[src/rtl/buffer_page_writer.sv]
// buffer_page_writer: unpacks source bytes MSB-first into single-bit
// outbuffer writes for a bootloader region or a user page.
//
// Ports:
//   MCLK, nRESET         clock, async active-low reset
//   BITWIDTH4            4-bit mode (doubles start address and bit total)
//   LOADSTART, LOADTYPE  load request and region select (0 boot, 1 user)
//   LOADABORT            synchronous abort of a running load
//   BYTEDATA, BYTEVALID  source byte and its valid flag
//   BYTEREADY            block accepts a byte this cycle
//   nOUTBUFWRCLKEN       outbuffer write strobe, active-low
//   OUTBUFWRADDR/DATA    outbuffer write address and bit
//   LOADBUSY, LOADDONE   load in progress / one-cycle completion pulse
module buffer_page_writer #(
    parameter int BOOT_BITS = 3854,
    parameter int USER_BASE = 14336,
    parameter int USER_BITS = 1168
) (
    input  logic        MCLK,
    input  logic        nRESET,
    input  logic        BITWIDTH4,
    input  logic        LOADSTART,
    input  logic        LOADTYPE,
    input  logic        LOADABORT,
    input  logic [7:0]  BYTEDATA,
    input  logic        BYTEVALID,
    output logic        BYTEREADY,
    output logic        nOUTBUFWRCLKEN,
    output logic [14:0] OUTBUFWRADDR,
    output logic        OUTBUFWRDATA,
    output logic        LOADBUSY,
    output logic        LOADDONE
);

    typedef enum logic [1:0] {
        IDLE,
        WAIT_BYTE,
        SHIFT,
        DONE
    } state_t;

    localparam logic [14:0] USER_ADDR = 15'(USER_BASE);
    localparam logic [15:0] BOOT_TOT  = 16'(BOOT_BITS);
    localparam logic [15:0] USER_TOT  = 16'(USER_BITS);

    state_t      state;
    state_t      state_nx;
    logic [14:0] addr_q;
    logic [14:0] addr_nx;
    logic [15:0] cnt_q;
    logic [15:0] cnt_nx;
    logic [15:0] total_q;
    logic [15:0] total_nx;
    logic [7:0]  sh_q;
    logic [7:0]  sh_nx;
    logic [2:0]  idx_q;
    logic [2:0]  idx_nx;
    logic        wr_n_nx;
    logic [14:0] wr_addr_nx;
    logic        wr_data_nx;
    logic        emit;
    logic [7:0]  src;
    logic [14:0] base;
    logic [15:0] tot;

    always_comb begin
        state_nx   = state;
        addr_nx    = addr_q;
        cnt_nx     = cnt_q;
        total_nx   = total_q;
        sh_nx      = sh_q;
        idx_nx     = idx_q;
        wr_n_nx    = 1'b1;
        wr_addr_nx = OUTBUFWRADDR;
        wr_data_nx = OUTBUFWRDATA;
        emit       = 1'b0;
        src        = sh_q;
        base       = LOADTYPE ? USER_ADDR : 15'd0;
        tot        = LOADTYPE ? USER_TOT : BOOT_TOT;

        unique case (state)
            IDLE: begin
                if (LOADSTART) begin
                    state_nx = WAIT_BYTE;
                    addr_nx  = BITWIDTH4 ? (base << 1) : base;
                    total_nx = BITWIDTH4 ? (tot << 1) : tot;
                    cnt_nx   = 16'd0;
                    idx_nx   = 3'd0;
                    sh_nx    = 8'd0;
                end
            end
            WAIT_BYTE: begin
                if (BYTEVALID && BYTEREADY) begin
                    src      = BYTEDATA;
                    emit     = 1'b1;
                    state_nx = SHIFT;
                end
            end
            SHIFT: begin
                // The strobe for the bit scheduled last cycle is on the
                // outputs now; decide what follows it.
                if (cnt_q == total_q) begin
                    state_nx = DONE;
                end else if (idx_q == 3'd0) begin
                    state_nx = WAIT_BYTE;
                end else begin
                    emit = 1'b1;
                end
            end
            DONE: begin
                state_nx = IDLE;
            end
            default: begin
                state_nx = IDLE;
            end
        endcase

        if (emit) begin
            wr_n_nx    = 1'b0;
            wr_addr_nx = addr_q;
            wr_data_nx = src[7];
            sh_nx      = {src[6:0], 1'b0};
            addr_nx    = addr_q + 15'd1;
            cnt_nx     = cnt_q + 16'd1;
            idx_nx     = idx_q + 3'd1;
        end

        if (LOADABORT && state != IDLE) begin
            state_nx   = IDLE;
            wr_n_nx    = 1'b1;
            wr_addr_nx = OUTBUFWRADDR;
            wr_data_nx = OUTBUFWRDATA;
        end
    end

    always_ff @(posedge MCLK or negedge nRESET) begin
        if (!nRESET) begin
            state          <= IDLE;
            addr_q         <= 15'd0;
            cnt_q          <= 16'd0;
            total_q        <= 16'd0;
            sh_q           <= 8'd0;
            idx_q          <= 3'd0;
            nOUTBUFWRCLKEN <= 1'b1;
            OUTBUFWRADDR   <= 15'd0;
            OUTBUFWRDATA   <= 1'b0;
            BYTEREADY      <= 1'b0;
            LOADBUSY       <= 1'b0;
            LOADDONE       <= 1'b0;
        end else begin
            state          <= state_nx;
            addr_q         <= addr_nx;
            cnt_q          <= cnt_nx;
            total_q        <= total_nx;
            sh_q           <= sh_nx;
            idx_q          <= idx_nx;
            nOUTBUFWRCLKEN <= wr_n_nx;
            OUTBUFWRADDR   <= wr_addr_nx;
            OUTBUFWRDATA   <= wr_data_nx;
            BYTEREADY      <= (state_nx == WAIT_BYTE);
            LOADBUSY       <= (state_nx != IDLE);
            LOADDONE       <= (state_nx == DONE);
        end
    end

endmodule

[config.mk]
export PLATFORM = asap7
export DESIGN_NAME = buffer_page_writer
export DESIGN_NICKNAME = d
export VERILOG_FILES = /design/src/rtl/buffer_page_writer.sv
export SDC_FILE = /design/constraint.sdc
export NUM_CORES = 1
export LEC_CHECK = 0
export ABC_CLOCK_PERIOD_IN_PS = 360
export BUFFER_PORTS_ARGS = -buffer_cell BUFx2_ASAP7_75t_R
export CORE_MARGIN = 0.75
export CORE_UTILIZATION = 42
export CORNER = TC
export CTS_BUF_LIST = BUFx16f_ASAP7_75t_R
export CTS_CLUSTER_SIZE = 8
export DETAILED_ROUTE_END_ITERATION = 10
export MAX_ROUTING_LAYER = M5
export PLACE_DENSITY = 0.66
export SETUP_SLACK_MARGIN = 30.0
export SYNTH_ARGS = -nofsm -noshare
export SYNTH_HDL_FRONTEND = slang
export SYNTH_SLANG_ARGS = --single-unit
[constraint.sdc]
# times in ps, capacitances in fF
create_clock -name MCLK -period 360 [get_ports MCLK]
set_input_delay 54 -clock MCLK [delete_from_list [all_inputs] [get_ports MCLK]]
set_output_delay 54 -clock MCLK [all_outputs]
set_load 10 [all_outputs]
==> summary.md, run 1 <==
| Metric | Value |
|---|---|
| #FFs+latches synth | `72` |
| Reg2Reg Launch Point | `cnt_q[2]` |
| M4 WL | `100 um` |
| Final period utilization | `92.5%` |
| Wire per inst | `~1.7 um` |
| Post-synthesis simple-gate area fraction | `roughly 16%` |
| Comb pwr share | `46.3%` |
| Status | `finished, final reports clean` |
| Worst slew pin tran | `130 ps` |
| Clk network pwr share | `23.4%` |
| Die H | `between 10 and 15 um` |
| Hold WC Path Type | `primary input to async pin` |
| Max_cap viols | `0` |
| P_sw | `a little under 0.5 mW` |
| Via Count | `about 4000` |
| Seq/Total Area, Yosys | `49.1%` |
| CTS max path bufs | `2` |
| XOR/XNOR Fraction of Synth Area | `2.60%` |
| Gpl congestion | `about 0.63` |
| CTS tree | `done` |
| Switching share of power | `40.8%` |
| Die ar. | `169 um^2` |
| Max Clock Skew | `4.30 ps` |
| Req. time, crit path | `399 ps` |
| Asr flop ratio synth | `100%` |
| CP startpoint | `cnt_q[2]` |
| Clock slew at reported path FFs | `roughly 11 ps` |
| Final core utilization | `a little over half` |
| Int Pwr | `slightly above 0.7 mW` |
| First-pass GRT wire length | `1690 um` |
| GRT overflow | `0` |
| P&R area growth vs syn | `26.4%` |
| M3 WL | `521 um` |
| Largest net degree at the start of global routing | `46` |
| H-tree lvl count | `3` |
| IO buf count | `34` |
| Complex-gate fraction of the synthesized area | `25.1%` |
| Setup TNS | `0 ps` |
| Setup violations, final | `0` |
| FMAX | `between 3000 and 4000 MHz` |
| Reg power frac | `between 30% and 40%` |
| Hold Vio Cnt, Final | `0` |
| Leakage | `approximately 55 nW` |
| Cell Area, Placed | `roughly 64 um^2` |
| Vias/cell | `6.55` |
| RSZ-0062 raised after global routing | `yes` |
| Pre-Repair DR Iteration Count | `4` |
| Area of the core | `130 um^2` |
| Slew Viols, Final | `0` |
| DRC Markers | `0` |
| Finished Layout Cells | `616` |
| Hold buffer count at CTS | `0` |
| Final instance area | `70.2 um^2` |
| Most used DFF post-synth | `DFFASRHQNx1` |
| M2 wire length | `425 um` |
| CP Max Fanout | `5` |
| Mean post-synth cell area | `0.145 um^2` |
| Synth Warn # | `1` |
| Diodes inserted | `0` |
| Core Rows | `42` |
| Synth Cell Area | `55.5 um^2` |
| Gate count of the mapped netlist | `~380` |
| Setup CP Type | `register to register` |
| Multi-input combinational cell area | `between 20 and 25 um^2` |
| Uppermost layer routed | `M5` |
| Gr usage total | `10.4%` |
| FF-to-FF setup slack | `27 ps` |
| Routed Antenna Nets | `0` |
| Max_slew headroom | `59.3%` |
| Initial DRC count | `58` |
| FF/Latch Area | `around 27 um^2` |
| IO Count | `35` |
| Largest family of logic cells by synthesized area | `compound AO/OA/AOI/OAI gates` |
| Dpl cells | `571` |
| Clock Latency Late Sink | `around 48 ps` |
| Min Tclk post-route | `333 ps` |
| CP endpoint kind | `register` |
| Die W | `13.0 um` |
| Total wire length | `1070 um` |
| Critical Path End | `cnt_q[15]` |
| Clk root buf | `BUFx16f` |
| Final #Nets | `543` |
| Adder-Cell Fraction of Synth Area | `0%` |
| R2R Path End | `cnt_q[15]` |
| Power Density | `17200 nW/um^2` |
| Fillers | `about 640` |
| Critical Path Start Type | `register` |
| Share of layout cells above drive strength 1 | `30.1%` |
| Starting density of the core | `42.8%` |
| Number of global-route vias before repair | `3504` |
| Worst EP arrival | `372 ps` |
| Count of unique library cells instantiated by Yosys | `26` |
| Detailed Place HPWL | `723 um` |
| CTS buffer count | `9` |
| Max VDD drop | `~0.0068 V` |
| Clock sink count | `72` |
| Reg2Reg Depth | `6` |
[critical path: stages (launching register included)]
cell and delay, ps:
DFFASRHQNx1 75, OR3x1 41, OR5x1 62, OR4x1 52, OR4x1 43, OA21x2 27, AO21x1 22
[state kept, by name, indices dropped and copies added (netlist names)]
signal / cells
BYTEREADY: 1
LOADBUSY: 1
LOADDONE: 1
OUTBUFWRADDR: 15
OUTBUFWRDATA: 1
addr_q: 15
cnt_q: 16
idx_q: 3
nOUTBUFWRCLKEN: 1
sh_q: 7
state: 2
total_q: 9
[cell families (layout without fill, tap and decap cells)]
family                 after synthesis  after routing
buffers and inverters               70            146
XOR/XNOR                             9              9
flip-flops                          72             72
AND/OR/NAND/NOR                     98             98
other                                1             72
AO/OA/AOI/OAI                      134            135
[power groups by stage]
stage	Combinational [mW]	Clock, mW	Sequential, mW
final	0.558	0.281	0.365
after global routing	0.581	0.294	0.369
after CTS	0.534	0.285	0.365
after detailed placement	0.520	0	0.370
after global placement	0.516	0	0.369
after floorplan	0.436	0	0.362
[repair_timing]
item                                    4_1_cts  5_1_grt
pin swaps                                     1        7
gates cloned                                  0        3
setup buffers                                 7       20
resized for setup                             1        2
endpoints found under the setup margin        9       29
[cell usage after synthesis, types with 5 or more instances]
library cell | count | area share [%]
OA21x2 | 25 | 4.6
OA211x2 | 11 | 2.3
OR4x1 | 8 | 1.5
XNOR2x2 | 9 | 2.6
AND2x2 | 5 | 0.79
AOI21x1 | 13 | 2.7
AND3x1 | 19 | 3.0
OR2x2 | 8 | 1.3
NOR2x1 | 22 | 3.5
INVx1 | 44 | 3.5
BUFx2 | 24 | 3.2
AND4x1 | 5 | 0.92
OAI21x1 | 24 | 5.0
OR3x1 | 13 | 2.0
DFFASRHQNx1 | 72 | 49
AO21x1 | 52 | 8.2
NAND2x1 | 13 | 2.0
[layout make-up]
class | instances | area share, %
timing repair buffer | 87 | 10.8
tie | 72 | 4.49
tap | 84 | 3.49
inverter | 44 | 2.74
clock buffer | 9 | 4.11
multi-input combinational | 242 | 34.9
sequential | 72 | 38.9
clock inverter | 6 | 0.644
[placed cells by master (no fill, tap or decap), types with 13 or more instances in the layout]
| cell | netlist | layout |
|---|---|---|
| BUFx3 | 2 | 46 |
| DFFASRHQNx1 | 72 | 72 |
| OAI21x1 | 24 | 25 |
| TIEHIx1 | 1 | 72 |
| BUFx2 | 24 | 34 |
| INVx1 | 44 | 45 |
| AOI21x1 | 13 | 13 |
| OA21x2 | 25 | 25 |
| AO21x1 | 52 | 52 |
| NAND2x1 | 13 | 13 |
| NOR2x1 | 22 | 22 |
| OR3x1 | 13 | 13 |
| AND3x1 | 19 | 19 |
[layer usage]
| layer | GRT usage (%) | up-vias |
|---|---|---|
| M3 | 15.1 | 227 |
| M5 | 2.46 | 0 |
| M4 | 2.09 | 24 |
| M2 | 19.6 | 2253 |
| M1 | - | 1529 |
| M6 | - | 0 |
| M7 | - | - |
[through the flow]
step	hold slack, ps	power (mW)	setup WS, ps
2_1_floorplan	27.3	0.799	4.71
3_3_place_gp	58.1	0.885	25.6
3_5_place_dp	58.5	0.891	21.5
4_1_cts	25.4	1.18	25.7
5_1_grt	24.4	1.24	24.5
6_report	24.7	1.20	27.1
[worst min-delay path by stage]
stage                                  end  cells past startpoint
final                      OUTBUFWRADDR[1]                      1
after global routing       OUTBUFWRADDR[1]                      1
after CTS                          sh_q[1]                      3
after detailed placement  OUTBUFWRADDR[11]                      1
after global placement     OUTBUFWRADDR[9]                      1
after floorplan             nOUTBUFWRCLKEN                      0
No activity file was read; power rests on OpenSTA's default activity.
==> inputs of run 2 (changes only) <==
--- a/config.mk
+++ b/config.mk
@@ -5,6 +5,7 @@
 export SDC_FILE = /design/constraint.sdc
 export NUM_CORES = 1
 export LEC_CHECK = 0
+export ABC_AREA = 1
 export ABC_CLOCK_PERIOD_IN_PS = 360
 export BUFFER_PORTS_ARGS = -buffer_cell BUFx2_ASAP7_75t_R
 export CORE_MARGIN = 0.75
@@ -14,7 +15,7 @@
 export CTS_CLUSTER_SIZE = 8
 export DETAILED_ROUTE_END_ITERATION = 10
 export MAX_ROUTING_LAYER = M5
-export PLACE_DENSITY = 0.66
+export PLACE_DENSITY = 0.65
 export SETUP_SLACK_MARGIN = 30.0
 export SYNTH_ARGS = -nofsm -noshare
 export SYNTH_HDL_FRONTEND = slang
==> run 2 against run 1 <==
Non-clock buffer count down 27. Sequential power decreased by 8.5%. Power shrank 4.9%. Clock power about the same. Sequential cell count is the same. Critical path type unchanged. Critical endpoint is now addr_q[0]. Largest cell class is now multi-input gates. Highest routed layer unchanged.
==> summary.md, run 2 <==
| Metric | Value |
|---|---|
| Share of layout cells above drive strength 1 | `23.6%` |
| FF/Latch Area | `approximately 27 um^2` |
| Starting density of the core | `42.5%` |
| Routed Antenna Nets | `0` |
| Die W | `13.5 um` |
| Diodes inserted | `0` |
| Total wire length | `935 um` |
| Clk root buf | `BUFx16f` |
| Min Tclk post-route | `roughly 330 ps` |
| Pre-Repair DR Iteration Count | `3` |
| GRT overflow | `0` |
| Number of global-route vias before repair | `3536` |
| Max_slew headroom | `71.9%` |
| IO Count | `35` |
| Power Density | `15700 nW/um^2` |
| Number of flip-flops in the largest register | `16` |
| Leakage | `52.2 nW` |
| Count of unique library cells instantiated by Yosys | `26` |
| H-tree lvl count | `3` |
| CTS tree | `done` |
| Finished Layout Cells | `between 600 and 700` |
| Gr usage total | `9.10%` |
| CP endpoint kind | `register` |
| Gate count of the mapped netlist | `409` |
| Status | `finished, final reports clean` |
| Most common cell in the netlist | `DFFASRHQNx1` |
| Req. time, crit path | `between 300 and 400 ps` |
| Dpl cells | `between 500 and 600` |
| Mean post-synth cell area | `0.147 um^2` |
| First-pass GRT wire length | `1610 um` |
| Hold WC Path Type | `primary input to async pin` |
| Die ar. | `between 150 and 200 um^2` |
| Area leader, netlist | `DFFASRHQNx1` |
| Synth Cell Area | `60.2 um^2` |
| FMAX | `3000 MHz` |
| Critical Path Start Type | `register` |
| Clock slew at reported path FFs | `12 ps` |
| Gpl congestion | `approximately 0.57` |
| Vias/cell | `5.79` |
| Final core utilization | `51.3%` |
| Largest net degree at the start of global routing | `37` |
| Max_cap viols | `0` |
| Biggest regs | `cnt_q x16, OUTBUFWRADDR x15, addr_q x15` |
| Clock sink count | `72` |
| Final period utilization | `between 90% and 100%` |
| Die H | `13.5 um` |
| Via Count | `approximately 3600` |
| Yosys top cell area share | `45.3%` |
| Worst EP arrival | `roughly 360 ps` |
| Biggest register | `cnt_q` |
| Slew Viols, Final | `0` |
| Multi-input combinational cell area | `28.6 um^2` |
| CTS max path bufs | `2` |
| Area of the core | `about 140 um^2` |
| Asr flop ratio synth | `100%` |
| Final #Nets | `roughly 550` |
| Hold Vio Cnt, Final | `0` |
| DRC Markers | `0` |
| Synth Warn # | `1` |
| Setup CP Type | `register to register` |
| Wire per inst | `1.50 um` |
| Worst slew pin tran | `90.0 ps` |
| RSZ-0062 raised after global routing | `yes` |
| Seq/Total Area, Yosys | `45.3%` |
| IO buf count | `34` |
| Most frequent cells in the layout | `DFFASRHQNx1 (72), TIEHIx1 (72), INVx1 (63), NAND2x1 (57), OAI21x1 (40)` |
| CTS buffer count | `9` |
| Dominant cells by area after synthesis | `DFFASRHQNx1 (45%), NAND2x1 (8.3%), OAI21x1 (7.8%)` |
| Top post-synthesis cells by count | `DFFASRHQNx1 (72), INVx1 (60), NAND2x1 (57)` |
| Cell Area, Placed | `roughly 69 um^2` |
| Fillers | `707` |
| P&R area growth vs syn | `20.9%` |
| Final instance area | `approximately 73 um^2` |
| #FFs+latches synth | `72` |
| Setup TNS | `0 ps` |
| Most used DFF post-synth | `DFFASRHQNx1` |
| Initial DRC count | `between 50 and 60` |
| CP Max Fanout | `36` |
| Setup violations, final | `0` |
| CP startpoint | `cnt_q[0]` |
| Reg2Reg Launch Point | `cnt_q[0]` |
| Core Rows | `44` |
| Max VDD drop | `0.00427 V` |
| Detailed Place HPWL | `roughly 700 um` |
| Clock Latency Late Sink | `48 ps` |
| Max Clock Skew | `about 4.5 ps` |
run 2: cells by family after synthesis:
kind of cell | count (synthesis) | share of synthesized area [%]
xor+xnor | 28 | 7.49
compound gates | 104 | 20.2
simple gates | 124 | 19.7
other cells | 1 | 0.0727
buf+inv | 80 | 7.22
flops | 72 | 45.3
run 2: metal layers:
layer / GRT usage [%] / part of all wire [%] / vias up / routed length (um)
M1: - / - / 1471 / -
M2: 16.1 / 41 / 1996 / 388
M3: 13.8 / 49 / 114 / 462
M4: 2.37 / 6.6 / 29 / 62
M5: 1.95 / 2.2 / 0 / 21
M6: - / 0 / 0 / 0
M7: - / 0 / - / 0
run 2: metrics by stage:
stage	power, mW	worst slack [ps]	hold slack [ps]
finish	1.15	27.2	14.6
detailed placement	0.859	28.4	56.2
floorplan	0.778	38.4	27.3
CTS	1.14	31.2	16.6
global route	1.19	20.3	15.8
global placement	0.855	32.9	56.3
run 2: cell type report:
cell class                 instances  share of cell area [%]
sequential                        72                    37.5
clock buffer                       9                    3.97
timing repair buffer              60                    7.25
multi-input combinational        256                    39.3
clock inverter                     6                   0.501
tie                               72                    4.33
inverter                          60                    3.61
tap                               88                    3.53
run 2: worst max-delay path, cell delays in order (launching register included):
cell and delay (ps):
DFFASRHQNx1 80, AND2x2 37, INVx1 11, NOR2x1 13, NAND2x1 16, NOR2x1 15
AOI21x1 19, AOI21x1 21, BUFx10 37, NAND2x1 22, OA21x2 24
run 2: what timing repair did:
action / in CTS / in global routing
cloned: 0 / 0
setup buffers: 3 / 6
setup endpoints to repair: 10 / 34
hold endpoints to repair: 0 / 0
hold buffers: 0 / 0
gates resized for setup: 0 / 4
run 2: final timing paths:
kind / depth (start not counted) / end / slack, ps
setup / recovery: 10 / addr_q[0] / 27
hold / removal: 1 / BYTEREADY / 15
setup reg to reg: 10 / addr_q[0] / 27
hold reg to reg: 1 / OUTBUFWRADDR[14] / 54
max in group asynchronous: 2 / OUTBUFWRADDR[6] / 254
min in group MCLK: 3 / sh_q[1] / 29
run 2: power by group:
group | switching [mW] | total, mW | internal [mW] | leakage, nW
Sequential | 0.0522 | 0.334 | 0.282 | 11.1
Clock | 0.102 | 0.278 | 0.176 | 4.94
Combinational | 0.343 | 0.533 | 0.190 | 36.1
Total | 0.497 | 1.15 | 0.648 | 52.2
